==> config.mk <==
export PLATFORM = asap7
export DESIGN_NAME = uart_tx_buffered
export DESIGN_NICKNAME = d
export VERILOG_FILES = /design/src/rtl/uart_pkg.sv /design/src/rtl/sync_fifo.sv /design/src/rtl/uart_tx_buffered.sv
export SDC_FILE = /design/constraint.sdc
export NUM_CORES = 1
export LEC_CHECK = 0
export BUFFER_PORTS_ARGS = -buffer_cell BUFx2_ASAP7_75t_R
export CAP_MARGIN = 25
export CORE_UTILIZATION = 60
export CORNER = BC
export DETAILED_ROUTE_END_ITERATION = 6
export PLACE_DENSITY = 0.78
export SETUP_SLACK_MARGIN = 40.0
export SLEW_MARGIN = 10
export SYNTH_ARGS = -nofsm -noshare
export SYNTH_HDL_FRONTEND = slang
export SYNTH_SLANG_ARGS = --single-unit
==> constraint.sdc <==
# times in ps, capacitances in fF
create_clock -name clk -period 309 [get_ports clk]
set_clock_uncertainty 15 [all_clocks]
set_input_delay 92.7 -clock clk [delete_from_list [all_inputs] [get_ports clk]]
set_output_delay 92.7 -clock clk [all_outputs]
set_load 1 [all_outputs]
==> src/rtl/uart_pkg.sv <==
// Shared types and helpers for the UART blocks.
package uart_pkg;

    typedef enum logic [2:0] {
        IDLE   = 3'd0,
        START  = 3'd1,
        DATA   = 3'd2,
        PARITY = 3'd3,
        STOP   = 3'd4
    } uart_tx_state_t;

    // Bit period in system clock cycles (integer divide).
    function automatic int calc_div(input int clk_hz, input int baud);
        return clk_hz / baud;
    endfunction

endpackage

==> src/rtl/sync_fifo.sv <==
// Single-clock FIFO with occupancy count; full/empty come from the count, not the pointers.
module sync_fifo #(
    parameter int DATA_W = 8,
    parameter int DEPTH  = 16
) (
    input  logic                     clk,
    input  logic                     rstd,
    input  logic                     push,
    input  logic [DATA_W-1:0]        push_data,
    input  logic                     pop,
    output logic [DATA_W-1:0]        pop_data,
    output logic                     full,
    output logic                     empty,
    output logic [$clog2(DEPTH):0]   count
);

    localparam int PTR_W = $clog2(DEPTH);
    localparam int CNT_W = PTR_W + 1;

    logic [DATA_W-1:0] mem [DEPTH];
    logic [PTR_W-1:0]  wr_ptr;
    logic [PTR_W-1:0]  rd_ptr;
    logic              do_push;
    logic              do_pop;

    // A push into a full FIFO is refused even if a pop happens in the same cycle.
    assign do_push  = push && !full;
    assign do_pop   = pop && !empty;
    assign full     = (count == CNT_W'(DEPTH));
    assign empty    = (count == '0);
    assign pop_data = mem[rd_ptr];

    always_ff @(posedge clk) begin
        if (do_push) begin
            mem[wr_ptr] <= push_data;
        end
    end

    always_ff @(posedge clk or negedge rstd) begin
        if (!rstd) begin
            wr_ptr <= '0;
            rd_ptr <= '0;
            count  <= '0;
        end else begin
            if (do_push) begin
                wr_ptr <= wr_ptr + 1'b1;
            end
            if (do_pop) begin
                rd_ptr <= rd_ptr + 1'b1;
            end
            case ({do_push, do_pop})
                2'b10:   count <= count + 1'b1;
                2'b01:   count <= count - 1'b1;
                default: count <= count;
            endcase
        end
    end

endmodule

==> src/rtl/uart_tx_buffered.sv <==
// Buffered UART transmitter: FIFO in front of a start/data/[parity]/stop serialiser.
// Optional even parity bit is enabled by defining UART_TX_PARITY_EN.
module uart_tx_buffered
    import uart_pkg::*;
#(
    parameter int CLK_HZ    = 100_000_000,
    parameter int BAUD      = 115_200,
    parameter int DEPTH     = 16,
    parameter int DATA_W    = 8,
    parameter int STOP_BITS = 1
) (
    input  logic                     clk,
    input  logic                     rstd,
    input  logic                     wr_i,
    input  logic [DATA_W-1:0]        wr_data_i,
    input  logic                     ovf_clr_i,
    output logic                     uart_tx,
    output logic                     full_o,
    output logic                     empty_o,
    output logic [$clog2(DEPTH):0]   count_o,
    output logic                     busy_o,
    output logic                     ovf_o,
    output uart_tx_state_t           state_o
);

    localparam int DIV   = calc_div(CLK_HZ, BAUD);
    localparam int CNT_W = $clog2(DIV);
    localparam int BIT_W = $clog2(DATA_W + 1);

    uart_tx_state_t    state;
    uart_tx_state_t    state_nxt;
    logic [CNT_W-1:0]  baud_cnt;
    logic [BIT_W-1:0]  bit_cnt;
    logic [DATA_W-1:0] shift_q;
    logic [DATA_W-1:0] pop_data;
    logic              pop;
    logic              baud_tick;
    logic              last_data;
    logic              last_stop;
`ifdef UART_TX_PARITY_EN
    logic              parity_q;
`endif

    // wr_i is a one-cycle strobe with no back-pressure: it is accepted at the edge
    // iff full_o was low during that cycle, otherwise dropped and ovf_o is set.
    sync_fifo #(
        .DATA_W (DATA_W),
        .DEPTH  (DEPTH)
    ) u_fifo (
        .clk       (clk),
        .rstd      (rstd),
        .push      (wr_i),
        .push_data (wr_data_i),
        .pop       (pop),
        .pop_data  (pop_data),
        .full      (full_o),
        .empty     (empty_o),
        .count     (count_o)
    );

    assign baud_tick = (baud_cnt == CNT_W'(DIV - 1));
    assign last_data = (bit_cnt == BIT_W'(DATA_W - 1));
    assign last_stop = (bit_cnt == BIT_W'(STOP_BITS - 1));
    assign busy_o    = (state != IDLE);
    assign state_o   = state;

    always_ff @(posedge clk or negedge rstd) begin
        if (!rstd) begin
            state <= IDLE;
        end else begin
            state <= state_nxt;
        end
    end

    always_comb begin
        state_nxt = state;
        pop       = 1'b0;
        uart_tx   = 1'b1;
        case (state)
            IDLE: begin
                if (!empty_o) begin
                    pop       = 1'b1;
                    state_nxt = START;
                end
            end
            START: begin
                uart_tx = 1'b0;
                if (baud_tick) state_nxt = DATA;
            end
            DATA: begin
                uart_tx = shift_q[0];
                if (baud_tick && last_data) begin
`ifdef UART_TX_PARITY_EN
                    state_nxt = PARITY;
`else
                    state_nxt = STOP;
`endif
                end
            end
`ifdef UART_TX_PARITY_EN
            PARITY: begin
                uart_tx = parity_q;
                if (baud_tick) state_nxt = STOP;
            end
`endif
            STOP: begin
                uart_tx = 1'b1;
                if (baud_tick && last_stop) state_nxt = IDLE;
            end
            default: begin
                state_nxt = IDLE;
            end
        endcase
    end

    // IDLE holds both counters at zero so START always begins a fresh bit period.
    always_ff @(posedge clk or negedge rstd) begin
        if (!rstd) begin
            baud_cnt <= '0;
            bit_cnt  <= '0;
            shift_q  <= '0;
        end else if (state == IDLE) begin
            baud_cnt <= '0;
            bit_cnt  <= '0;
            if (pop) begin
                shift_q <= pop_data;
            end
        end else if (baud_tick) begin
            baud_cnt <= '0;
            if (state == DATA) begin
                shift_q <= shift_q >> 1;
                bit_cnt <= last_data ? '0 : bit_cnt + 1'b1;
            end else if (state == STOP) begin
                bit_cnt <= bit_cnt + 1'b1;
            end else begin
                bit_cnt <= '0;
            end
        end else begin
            baud_cnt <= baud_cnt + 1'b1;
        end
    end

`ifdef UART_TX_PARITY_EN
    always_ff @(posedge clk or negedge rstd) begin
        if (!rstd) begin
            parity_q <= 1'b0;
        end else if (pop) begin
            parity_q <= ^pop_data;
        end
    end
`endif

    // A dropped push outranks a simultaneous clear.
    always_ff @(posedge clk or negedge rstd) begin
        if (!rstd) begin
            ovf_o <= 1'b0;
        end else if (wr_i && full_o) begin
            ovf_o <= 1'b1;
        end else if (ovf_clr_i) begin
            ovf_o <= 1'b0;
        end
    end

endmodule
### Yosys cells after proc, flatten, opt, wreduce, memory -nomap -nowiden

Memory sizes are Yosys's and may differ from the RTL's.
Cells that the tools add are included.
Widths: inputs -> output; s select.

| storage, ports and cells | value |
|---|---|
| RAM bits | 128 |
| register bits after elaboration | 39 |
| output and inout bits | 13 |
| memories kept | 1 |
| logic and storage cells | 69 |
| bits of input ports | 12 |

| operators by class | value |
|---|---|
| eq/ne operators | 13 |
| mux-type cells | 24 |
| reductions and logical operators | 17 |
| add/subtract/negate cells | 6 |

Memories:

| name | depth | bits a word | read ports | clocked after memory_dff | wr ports | line | text |
|---|---|---|---|---|---|---|---|
| u_fifo.mem | 16 | 8 | 1 | 0 | 1 | sync_fifo.sv:20 | `logic [DATA_W-1:0] mem [DEPTH];` |

Operators by type and width:

| operator | number |
|---|---|
| $mux 8 | 4 |
| $mux 10 | 2 |
| $mux 4 | 5 |
| $add 4x1->4 const B | 3 |
| $mux 3 | 4 |
| $pmux 3 s4 | 1 |
| $add 10x1->10 const B | 1 |
| $eq 10x10->1 const B | 1 |
| $pmux 5 s2 | 1 |
| $ne 2x2->1 const B | 4 |
| $reduce_bool 2->1 | 4 |
| $mux 1 | 6 |
| $add 5x1->5 const B | 1 |
| $eq 5x5->1 const B | 1 |
| $logic_and 1x1->1 | 5 |
| $logic_not 5->1 | 1 |
| $sub 5x1->5 const B | 1 |
| $eq 4x3->1 const B | 1 |
| $logic_not 4->1 | 1 |
| $reduce_and 4->1 | 1 |
| $eq 3x1->1 const B | 1 |
| $eq 3x2->1 const B | 1 |
| $eq 3x3->1 const B | 1 |
| $logic_not 3->1 | 1 |
| other kinds (7) | 8 |

### Logic depth before layout (Yosys ltp)

Gate-level depths: netlist (run 1).

| logic depth | value |
|---|---|
| word-level depth | 6 |
| gate-level depth with buffers | 10 |
| depth with buffers taken out | 10 |

### Modules after synthesis

A second synthesis (run 1) with hierarchy kept.

| second synthesis, totals | value |
|---|---|
| cell total of the unflattened synthesis | 917 |
| area, all modules | 121.029 µm² |

Modules (own cells, without submodules):

| module | cells each | area each (µm²) | instances |
|---|---|---|---|
| sync_fifo | 771 | 99.931 | 1 |
| uart_tx_buffered | 146 | 21.097 | 1 |

### Worst setup path after synthesis (run 1)

Ideal clock, no wire load.

| timing | value |
|---|---|
| path kind | input to register |
| from | input port wr_i |
| to | register u_fifo.count[3] |
| stages | 10 |
| slack | 25.7 ps |
| data arrival time | 253.6 ps |
| library setup time | 14.7 ps |
| buffers on the path | 0 |
| required time | 279.3 ps |
| cell sequence | INVx1 -> AO21x1 -> AND2x4 -> FAx1 -> INVx1 -> FAx1 -> INVx1 -> AND3x1 -> AO21x1 -> XNOR2x2 |

| between the ends | value |
|---|---|
| longest elaborated chain between the ends | 3 |
| elaborated cells on any way between the ends | 5 |
| classes of those cells | eq/ne: 2; mux: 1; reduce/logical: 2 |

RTL lines:

| element | line | text |
|---|---|---|
| from (decl) | uart_tx_buffered.sv:14 | `input logic wr_i,` |
| $logic_and 1x1->1 (*) | sync_fifo.sv:27 | `assign do_push = push && !full;` |
| $eq 2x1->1 / $eq 2x2->1 (equally long branches) | sync_fifo.sv:51 | `case ({do_push, do_pop})` |
| $pmux 5 s2 / $reduce_bool 2->1 (equally long branches) | - |  |
| to (signal assigned) | sync_fifo.sv:52 | `2'b10: count <= count + 1'b1;` |
| to (signal assigned) | sync_fifo.sv:53 | `2'b01: count <= count - 1'b1;` |
| to (signal assigned) | sync_fifo.sv:54 | `default: count <= count;` |
| to (decl) | sync_fifo.sv:14 | `output logic [$clog2(DEPTH):0] count` |

Every way passes the cells marked *; elsewhere a longest branch is shown, timed or not.
A chain may end at the register's enable or synchronous reset.

### Worst setup path in the final report (run 1)

| timing | value |
|---|---|
| from | register state[1], in the netlist state_o[1] |
| to | output port uart_tx |

| between the ends | value |
|---|---|
| longest elaborated chain between the ends | 2 |
| elaborated cells on any way between the ends | 3 |
| classes of those cells | eq/ne: 2; mux: 1 |

RTL lines:

| element | line | text |
|---|---|---|
| from (decl) | uart_tx_buffered.sv:30 | `uart_tx_state_t state;` |
| from (signal assigned) | uart_tx_buffered.sv:71 | `state <= state_nxt;` |
| $eq 3x2->1 / $eq 3x1->1 (equally long branches) | uart_tx_buffered.sv:79 | `case (state)` |
| $pmux 1 s2 (*) | uart_tx_buffered.sv:79 |  |
| to (decl) | uart_tx_buffered.sv:17 | `output logic uart_tx,` |

Marked as above.

==> results.toml, run 1 <==
[grt]
grt_overflow = 0
grt_pass1_wl_mm = 3.466
grt_pass1_vias = 7094
grt_max_degree = 51
track_usage_pct = 10.26

[layout]
final_layout_size_suffix_gt1_share_pct = 27.66
final_util_pct = 66.65
fillers = 921
insertedDiodeCount = 0
layout.nets = 943
final_area_um2 = 127.9
syn2layout_area_growth_pct = 9.311

[cts]
path_clk_slew_ps = 13
cts.hold.buffers_added = 0
cts_sinks = 167
cts_tree = "built"
numCtsBuffers = 17
clkLatencyLatePin_ps = 63
cts_root_buf = "BUFx4"
h-tree-depth = 4
cts_buffer_depth = 2

[logic_synthesis]
netlist.area_leader.share_pct = 31.91
synth_seq_cells = 167
yosys.cell_count.top_type = "AO21x1"
ys_top_cells_by_area = "DFFHQNx1 (32%), DFFASRHQNx1 (13%), AO21x1 (10%), NOR2x1 (7.8%), NAND2x1 (5.8%)"
synthFlopType = "DFFHQNx1"
yosysUniqueCellTypes = 39
ys_warn_count = 1
synth_cells = 867
yosys.area.top_type = "DFFHQNx1"
ys_seq_area_share_pct = 44.55
synth.avg_cell_area_um2 = 0.1349
ys_async_sr_fraction_pct = 23.35
synth_common_cells = "AO21x1 (139), DFFHQNx1 (128), NOR2x1 (104)"
synth_area_um2 = 117.0

[pwr]
vdd_drop_max_v = 0.008249
p_leak_nw = 78.56
p_per_area_nw_per_um2 = 29090
power_mw = 3.719

[outcome]
status = "complete, no violations"

[drt]
routedWlPerCell_um = 2.083
wl_m4_um = 225
vias = 7637
m2Wirelength_um = 812
wl_m3_mm = 1.093
avgViaCountPerCell = 7.329
first_pass_iters = 4
ant_nets = 0
drt_iter0_markers = 192
routed_wirelength_mm = 2.170
drc = 0

[setup_path]
cp-startpoint = "state_o[1]"
cp.required_ps = 201
end_kind = "primary output"
crit_type = "register to primary output"
path_max_fanout = 4
worstSetupStartpointType = "register"
worst-endpoint-arrival_ps = 179
r2r-start = "state_o[1]"

[placement]
place.gp.congestion = 0.5685
io_buffers = 24
placed_area_um2 = 119.7
pre_cts_ws_ps = 1.934
dp_hpwl_mm = 1.494

[worst_hold_path]
hp-class = "register to register"
hp-start = "shift_q[1]"

[floorplanning]
rows = 51
start_util_pct = 60.97
core_area_um2 = 191.8
dieArea_um2 = 254.8
die_h_um = 15.96
die_width_um = 15.96
ioPinCount = 25

[sta]
rsz0062_at_grt = "true"
finalCritPeriodShare_pct = 92.83
setup_viol = 0
min_period_ps = 286.8
max_freq_mhz = 3486
drv_slew = 0
timing.slew.headroom_pct = 58.31
setup_ws_ps = 22.17
worst_slew_pin_slew_ps = 133.4
hold_violations = 0
finalSetupTns_ps = 0

[run]
maxCapViolCount = 0
## final timing paths
check / to / slack (ps) / cells after the start
min in group asynchronous: baud_cnt[7] / 37 / 1
worst max register to register: u_fifo.count[3] / 37 / 12
max in group asynchronous: u_fifo.wr_ptr[2] / 210 / 1
worst min-delay path: shift_q[1] / 24 / 1
worst min register to register: shift_q[1] / 24 / 1
worst max-delay path: uart_tx / 22 / 5
## cells in the final DEF, fill, tap and decap left out, types with 35 or more instances in the layout
cell type and instances:
INVx1 60, TIEHIx1 39, DFFHQNx1 128, NOR2x1 103, BUFx3 35, AND2x2 35
NAND2x1 78, AO21x1 138, OA211x2 40, DFFASRHQNx1 39, OA21x2 40
## registers in the layout, summed over array words and instances (netlist names)
signal and count:
state_o 3, u_fifo.mem 128, shift_q 8, u_fifo.count 5, u_fifo.rd_ptr 4, ovf_o 1, u_fifo.wr_ptr 4, baud_cnt 10
bit_cnt 4
## cell type report
type / count / area, um2 / area share (%)
Multi-Input combinational cell: 573 / 56.03 / 43.82
Sequential cell: 167 / 52.11 / 40.75
Clock buffer: 27 / 5.919 / 4.629
Timing Repair Buffer: 65 / 5.832 / 4.561
Inverter: 66 / 3.076 / 2.406
Tap cell: 102 / 2.974 / 2.326
Tie cell: 39 / 1.706 / 1.334
Clock inverter: 3 / 0.2187 / 0.1710
## worst max-delay path, stage by stage, from the launching register on
cell and delay [ps]:
DFFASRHQNx1 46, BUFx3 20, BUFx3 14, AO21x1 16
NAND2x1 8, BUFx3 13
## what timing repair did
action	in CTS	in global routing
setup buffers	14	6
gates cloned	1	0
endpoints found under the setup margin	5	9
pin swaps	7	3
gates resized for setup	7	3
## routing by layer
layer	global-route usage [%]	part of all wire (%)
M6	0	0
M5	1.884	1.8
M3	21.06	50
M4	2.798	10
M2	24.19	37
M7	0	0
## logic make-up (layout without fill, tap and decap cells)
kind of cell	count (synthesis)	count (layout)	share of synthesized area [%]
AOI/OAI and AO/OA	253	253	21.73
xor gates and xnor gates	13	13	1.782
adders and majority gates	2	2	0.3490
buffers and inverters	126	161	7.578
DFF	167	167	44.55
other	1	39	0.03739
and+or+nand+nor	305	305	23.98
## power by group
part	internal, mW	leakage, nW	switching, mW
sequential	1.41	23.6	0.291
clock	0.545	5.85	0.306
combinational	0.695	49.1	0.469
## stage by stage
stage,hold WS [ps],std cells
2_1_floorplan,21.51,905
3_3_place_gp,22.75,991
3_5_place_dp,22.87,991
4_1_cts,23.33,1036
5_1_grt,24.18,1042
6_report,23.63,1042
Power figures use the tool's default switching activity.
==> run 2, diff against run 1 <==
BUFFER_PORTS_ARGS = -buffer_cell BUFx4_ASAP7_75t_R   (was -buffer_cell BUFx2_ASAP7_75t_R)
clock period = 314 ps   (was 309 ps; I/O delays follow)
==> results.toml, run 2 (synthesis gave the netlist of run 1 again) <==
[layout]
multi_input_area_um2 = 56.15
final_layout_size_suffix_gt1_share_pct = 27.58
seq_area_um2 = 52.11
fillers = 929
layout.nets = 941
top_register = "u_fifo.mem"
final_common_cell = "AO21x1"
insertedDiodeCount = 0
fin_cells = 1041
final_area_um2 = 128.2
largest_reg_flops = 128
final_cell_mix = "AO21x1 (138), DFFHQNx1 (128), NOR2x1 (103)"
reg_top3 = "u_fifo.mem x128, baud_cnt x10, shift_q x8"
syn2layout_area_growth_pct = 9.573

[grt]
track_usage_pct = 10.29
grt_pass1_vias = 7035
grt_overflow = 0
grt_pass1_wl_mm = 3.462
grt_max_degree = 91

[drt]
routed_wirelength_mm = 2.154
drt_iter0_markers = 198
drc = 0
routedWlPerCell_um = 2.069
vias = 7710
ant_nets = 0
first_pass_iters = 3
avgViaCountPerCell = 7.406

[worst_hold_path]
hp-start = "shift_q[3]"
hold_depth = 1
hp-class = "register to register"
min_to = "shift_q[3]"

[pwr]
power_mw = 3.622
vdd_drop_max_v = 0.008713
p_leak_nw = 78.35
p_per_area_nw_per_um2 = 28260

[setup_path]
cp_slowest_stage_delay_ps = 52
path_max_fanout = 3
crit_path_top_delay_cell = "DFFASRHQNx1"
reg2reg_slack_ps = 40
cp.required_ps = 205
worstSetupStartpointType = "register"
path_cells = "INVx2 -> AND3x1 -> AO21x1 -> NAND2x1 -> BUFx4f"
worst-endpoint-arrival_ps = 178
crit_type = "register to primary output"
critPathBufInv = 2
r2r-start = "state_o[1]"
r2r_cells = 11
path_delay_family = "flip-flops"
reg2reg_to = "u_fifo.count[3]"
end_kind = "primary output"

[sta]
min_period_ps = 287.6
drv_slew = 0
rsz0062_at_grt = "true"
worst_slew_pin_slew_ps = 147.3
setup_viol = 0
hold_violations = 0
finalCritPeriodShare_pct = 91.59
hold_slack_ps = 24.21
timing.slew.headroom_pct = 53.96
max_freq_mhz = 3477
finalSetupTns_ps = 0

[placement]
placed_area_um2 = 119.7
io_buffers = 24
dp_cells = 987
dp_hpwl_mm = 1.446
place.gp.congestion = 0.5650

[floorplanning]
dieArea_um2 = 254.8
ioPinCount = 25
core_area_um2 = 191.8
die_width_um = 15.96
start_util_pct = 60.97
die_h_um = 15.96
rows = 51

[cts]
cts_sinks = 167
cts_buffer_depth = 2
cts_tree = "built"
path_clk_slew_ps = 13
numCtsBuffers = 17
h-tree-depth = 4
clkLatencyLatePin_ps = 63
cts.hold.buffers_added = 0
cts_root_buf = "BUFx4"

[run]
maxCapViolCount = 0

[outcome]
status = "complete, no violations"
==> run 2: final cells by class <==
| type | count | area share, % |
|---|---|---|
| clock buffer | 23 | 3.981 |
| timing repair buffer | 63 | 4.812 |
| tie | 39 | 1.331 |
| multi-input combinational | 573 | 43.81 |
| sequential | 167 | 40.66 |
| tap | 102 | 2.321 |
| inverter | 66 | 2.412 |
| clock inverter | 8 | 0.6825 |
==> run 2: worst reg2reg max path: stages, from the launching register on <==
cell	delay, ps
DFFASRHQNx1	52
NAND3x1	30
BUFx3	21
NOR2x2	9
AND2x4	16
FAx1	21
INVx1	15
FAx1	21
INVx1	9
AND3x1	12
AO21x1	17
XNOR2x2	21
==> run 2: worst max path at each step <==
stage,slack (ps),from,cells past startpoint,end
final,26,state_o[1],5,uart_tx
after detailed placement,5,wr_i,11,u_fifo.count[3]
after CTS,27,state_o[1],5,uart_tx
after global placement,9,wr_i,11,u_fifo.count[3]
after global routing,21,state_o[1],5,uart_tx
after floorplan,33,wr_i,10,u_fifo.count[3]
==> run 2: per-stage QoR <==
step           worst slack [ps]  util [%]
4_1_cts                   26.52     66.50
3_3_place_gp              8.770     62.42
3_5_place_dp              4.788     62.42
5_1_grt                   20.54     66.81
2_1_floorplan             32.91         -
6_report                  26.40     66.81
==> run 2: timing repair <==
item / in CTS / in global routing
endpoints found under the setup margin: 7 / 9
setup buffers: 17 / 5
pin swaps: 6 / 8
gates resized for setup: 11 / 6
gates cloned: 1 / 0
==> run 2: metal layers <==
layer / vias up / global-route usage (%) / routed length [um]
M3: 444 / 21.50 / 1107
M2: 4257 / 24.41 / 816
M4: 31 / 2.178 / 198
M6: 0 / 0 / 0
M1: 2978 / - / -
M5: 0 / 1.868 / 31
M7: - / 0 / 0
==> run 2: report_power, final <==
part	leakage, nW	internal, mW	total, mW	switching (mW)
clock	5.42	0.475	0.791	0.316
sequential	23.6	1.39	1.67	0.285
combinational	49.3	0.693	1.16	0.463
==> run 3, diff against run 2 <==
REMOVE_ABC_BUFFERS = 1   (was unset)
==> results.toml, run 3 (synthesis gave the netlist of run 1 again) <==
[sta]
finalCritPeriodShare_pct = 93.77
rsz0062_at_grt = "true"
max_freq_mhz = 3396
min_period_ps = 294.4
timing.slew.headroom_pct = 58.81
drv_slew = 0
setup_ws_ps = 19.57
worst_slew_pin_slew_ps = 131.8
setup_viol = 0
finalSetupTns_ps = 0
hold_violations = 0

[pwr]
p_comb_share_pct = 31.9
p_per_area_nw_per_um2 = 28580
p_int_mw = 2.583
p_sw_share_pct = 29.31
vdd_drop_max_v = 0.008565
clockPowerShare_pct = 22.2
p_leak_nw = 78.34
switchingPower_mw = 1.071
seqPwrFrac_pct = 46.0

[floorplanning]
start_util_pct = 60.97
dieArea_um2 = 254.8
die_h_um = 15.96
core_area_um2 = 191.8
ioPinCount = 25
die_width_um = 15.96
rows = 51

[grt]
grt_overflow = 0
grt_pass1_vias = 6948
track_usage_pct = 10.13
grt_max_degree = 91
grt_pass1_wl_mm = 3.422

[outcome]
status = "complete, no violations"

[placement]
placed_area_um2 = 119.5
dp_hpwl_mm = 1.436
pre_cts_ws_ps = 6.715
io_buffers = 24
dp_cells = 986
place.gp.congestion = 0.6274

[cts]
clkLatencyLatePin_ps = 64
path_clk_slew_ps = 12
cts_buffer_depth = 2
cts_tree = "built"
cts.hold.buffers_added = 0
cts_sinks = 167
cts_root_buf = "BUFx4"
numCtsBuffers = 17
h-tree-depth = 4

[setup_path]
path_max_fanout = 5
crit_type = "register to primary output"
path_cells = "INVx2 -> AND3x1 -> AO21x1 -> NAND2x1 -> BUFx4f"
cp.required_ps = 205
worst-endpoint-arrival_ps = 185
cp_slowest_stage_delay_ps = 56
worstSetupStartpointType = "register"
crit_path_top_delay_cell = "DFFASRHQNx1"
end_kind = "primary output"

[run]
maxCapViolCount = 0

[drt]
routedWlPerCell_um = 2.068
vias = 7611
drt_iter0_markers = 138
routed_wirelength_mm = 2.151
avgViaCountPerCell = 7.318
first_pass_iters = 4
drc = 0
ant_nets = 0

[layout]
layout.nets = 940
reg_top3 = "u_fifo.mem x128, baud_cnt x10, shift_q x8"
final_common_cell = "AO21x1"
insertedDiodeCount = 0
fin_cells = 1040
final_area_um2 = 127.9
syn2layout_area_growth_pct = 9.299
top_register = "u_fifo.mem"
final_cell_mix = "AO21x1 (139), DFFHQNx1 (128), NOR2x1 (103)"
final_layout_size_suffix_gt1_share_pct = 27.29
final_util_pct = 66.64
largest_reg_flops = 128

[worst_hold_path]
hp-class = "register to register"
[run 3: cell types whose count changed in the layout (fill, tap and decap cells not counted), moves of 2 or more]
cell,change
INVx3,-4
INVx5,+4
BUFx6f,+3
BUFx4f,-2
INVx2,+2
[run 3: layout make-up]
cell class / count / area [um2]
Clock buffer: 24 / 5.336
Clock inverter: 7 / 0.6124
Fill cell: 925 / 63.99
Inverter: 66 / 2.960
Multi-Input combinational cell: 573 / 56.07
Sequential cell: 167 / 52.11
Tap cell: 102 / 2.974
Tie cell: 39 / 1.706
Timing Repair Buffer: 62 / 6.080
[run 3: worst max-delay path: cells and delay by family (launching register included)]
family,cells,cell delay (ps)
flops,1,56
buf+inv,2,27
compound gates,1,13
simple gates,2,27
[run 3: final timing paths]
| kind | startpoint | to | slack, ps | cells past startpoint |
|---|---|---|---|---|
| setup / recovery | state_o[1] | uart_tx | 20 | 5 |
| hold / removal | shift_q[1] | shift_q[1] | 24 | 1 |
| setup reg to reg | state_o[1] | u_fifo.count[3] | 26 | 12 |
| hold reg to reg | shift_q[1] | shift_q[1] | 24 | 1 |
| max in group asynchronous | rstd | shift_q[5] | 229 | 1 |
| min in group asynchronous | rstd | u_fifo.count[3] | 26 | 1 |
[run 3: per-layer routing]
metal	routed length [um]	GRT usage [%]	share of wire, %
M7	0	0	0
M2	865	24.43	40
M5	34	2.119	1.6
M6	0	0	0
M4	194	2.782	9.0
M3	1057	20.14	49
[run 3: power by group through the flow]
stage	sequential [mW]	combinational, mW	clock, mW
detailed placement	1.71	1.10	0
finish	1.68	1.16	0.810
floorplan	1.67	0.973	0
global placement	1.70	1.08	0
CTS	1.68	1.15	0.814
global route	1.70	1.21	0.840
[run 3: metrics by stage]
step / total power, mW / hold WS [ps]
3_3_place_gp: 2.778 / 22.73
3_5_place_dp: 2.806 / 23.70
4_1_cts: 3.641 / 23.93
2_1_floorplan: 2.647 / 21.51
5_1_grt: 3.751 / 22.92
6_report: 3.654 / 24.01
[run 3: timing repair]
action,CTS,global route
resized for setup,10,7
cloned,1,0
setup buffers,15,7
endpoints found under the setup margin,4,9
pin swaps,5,4
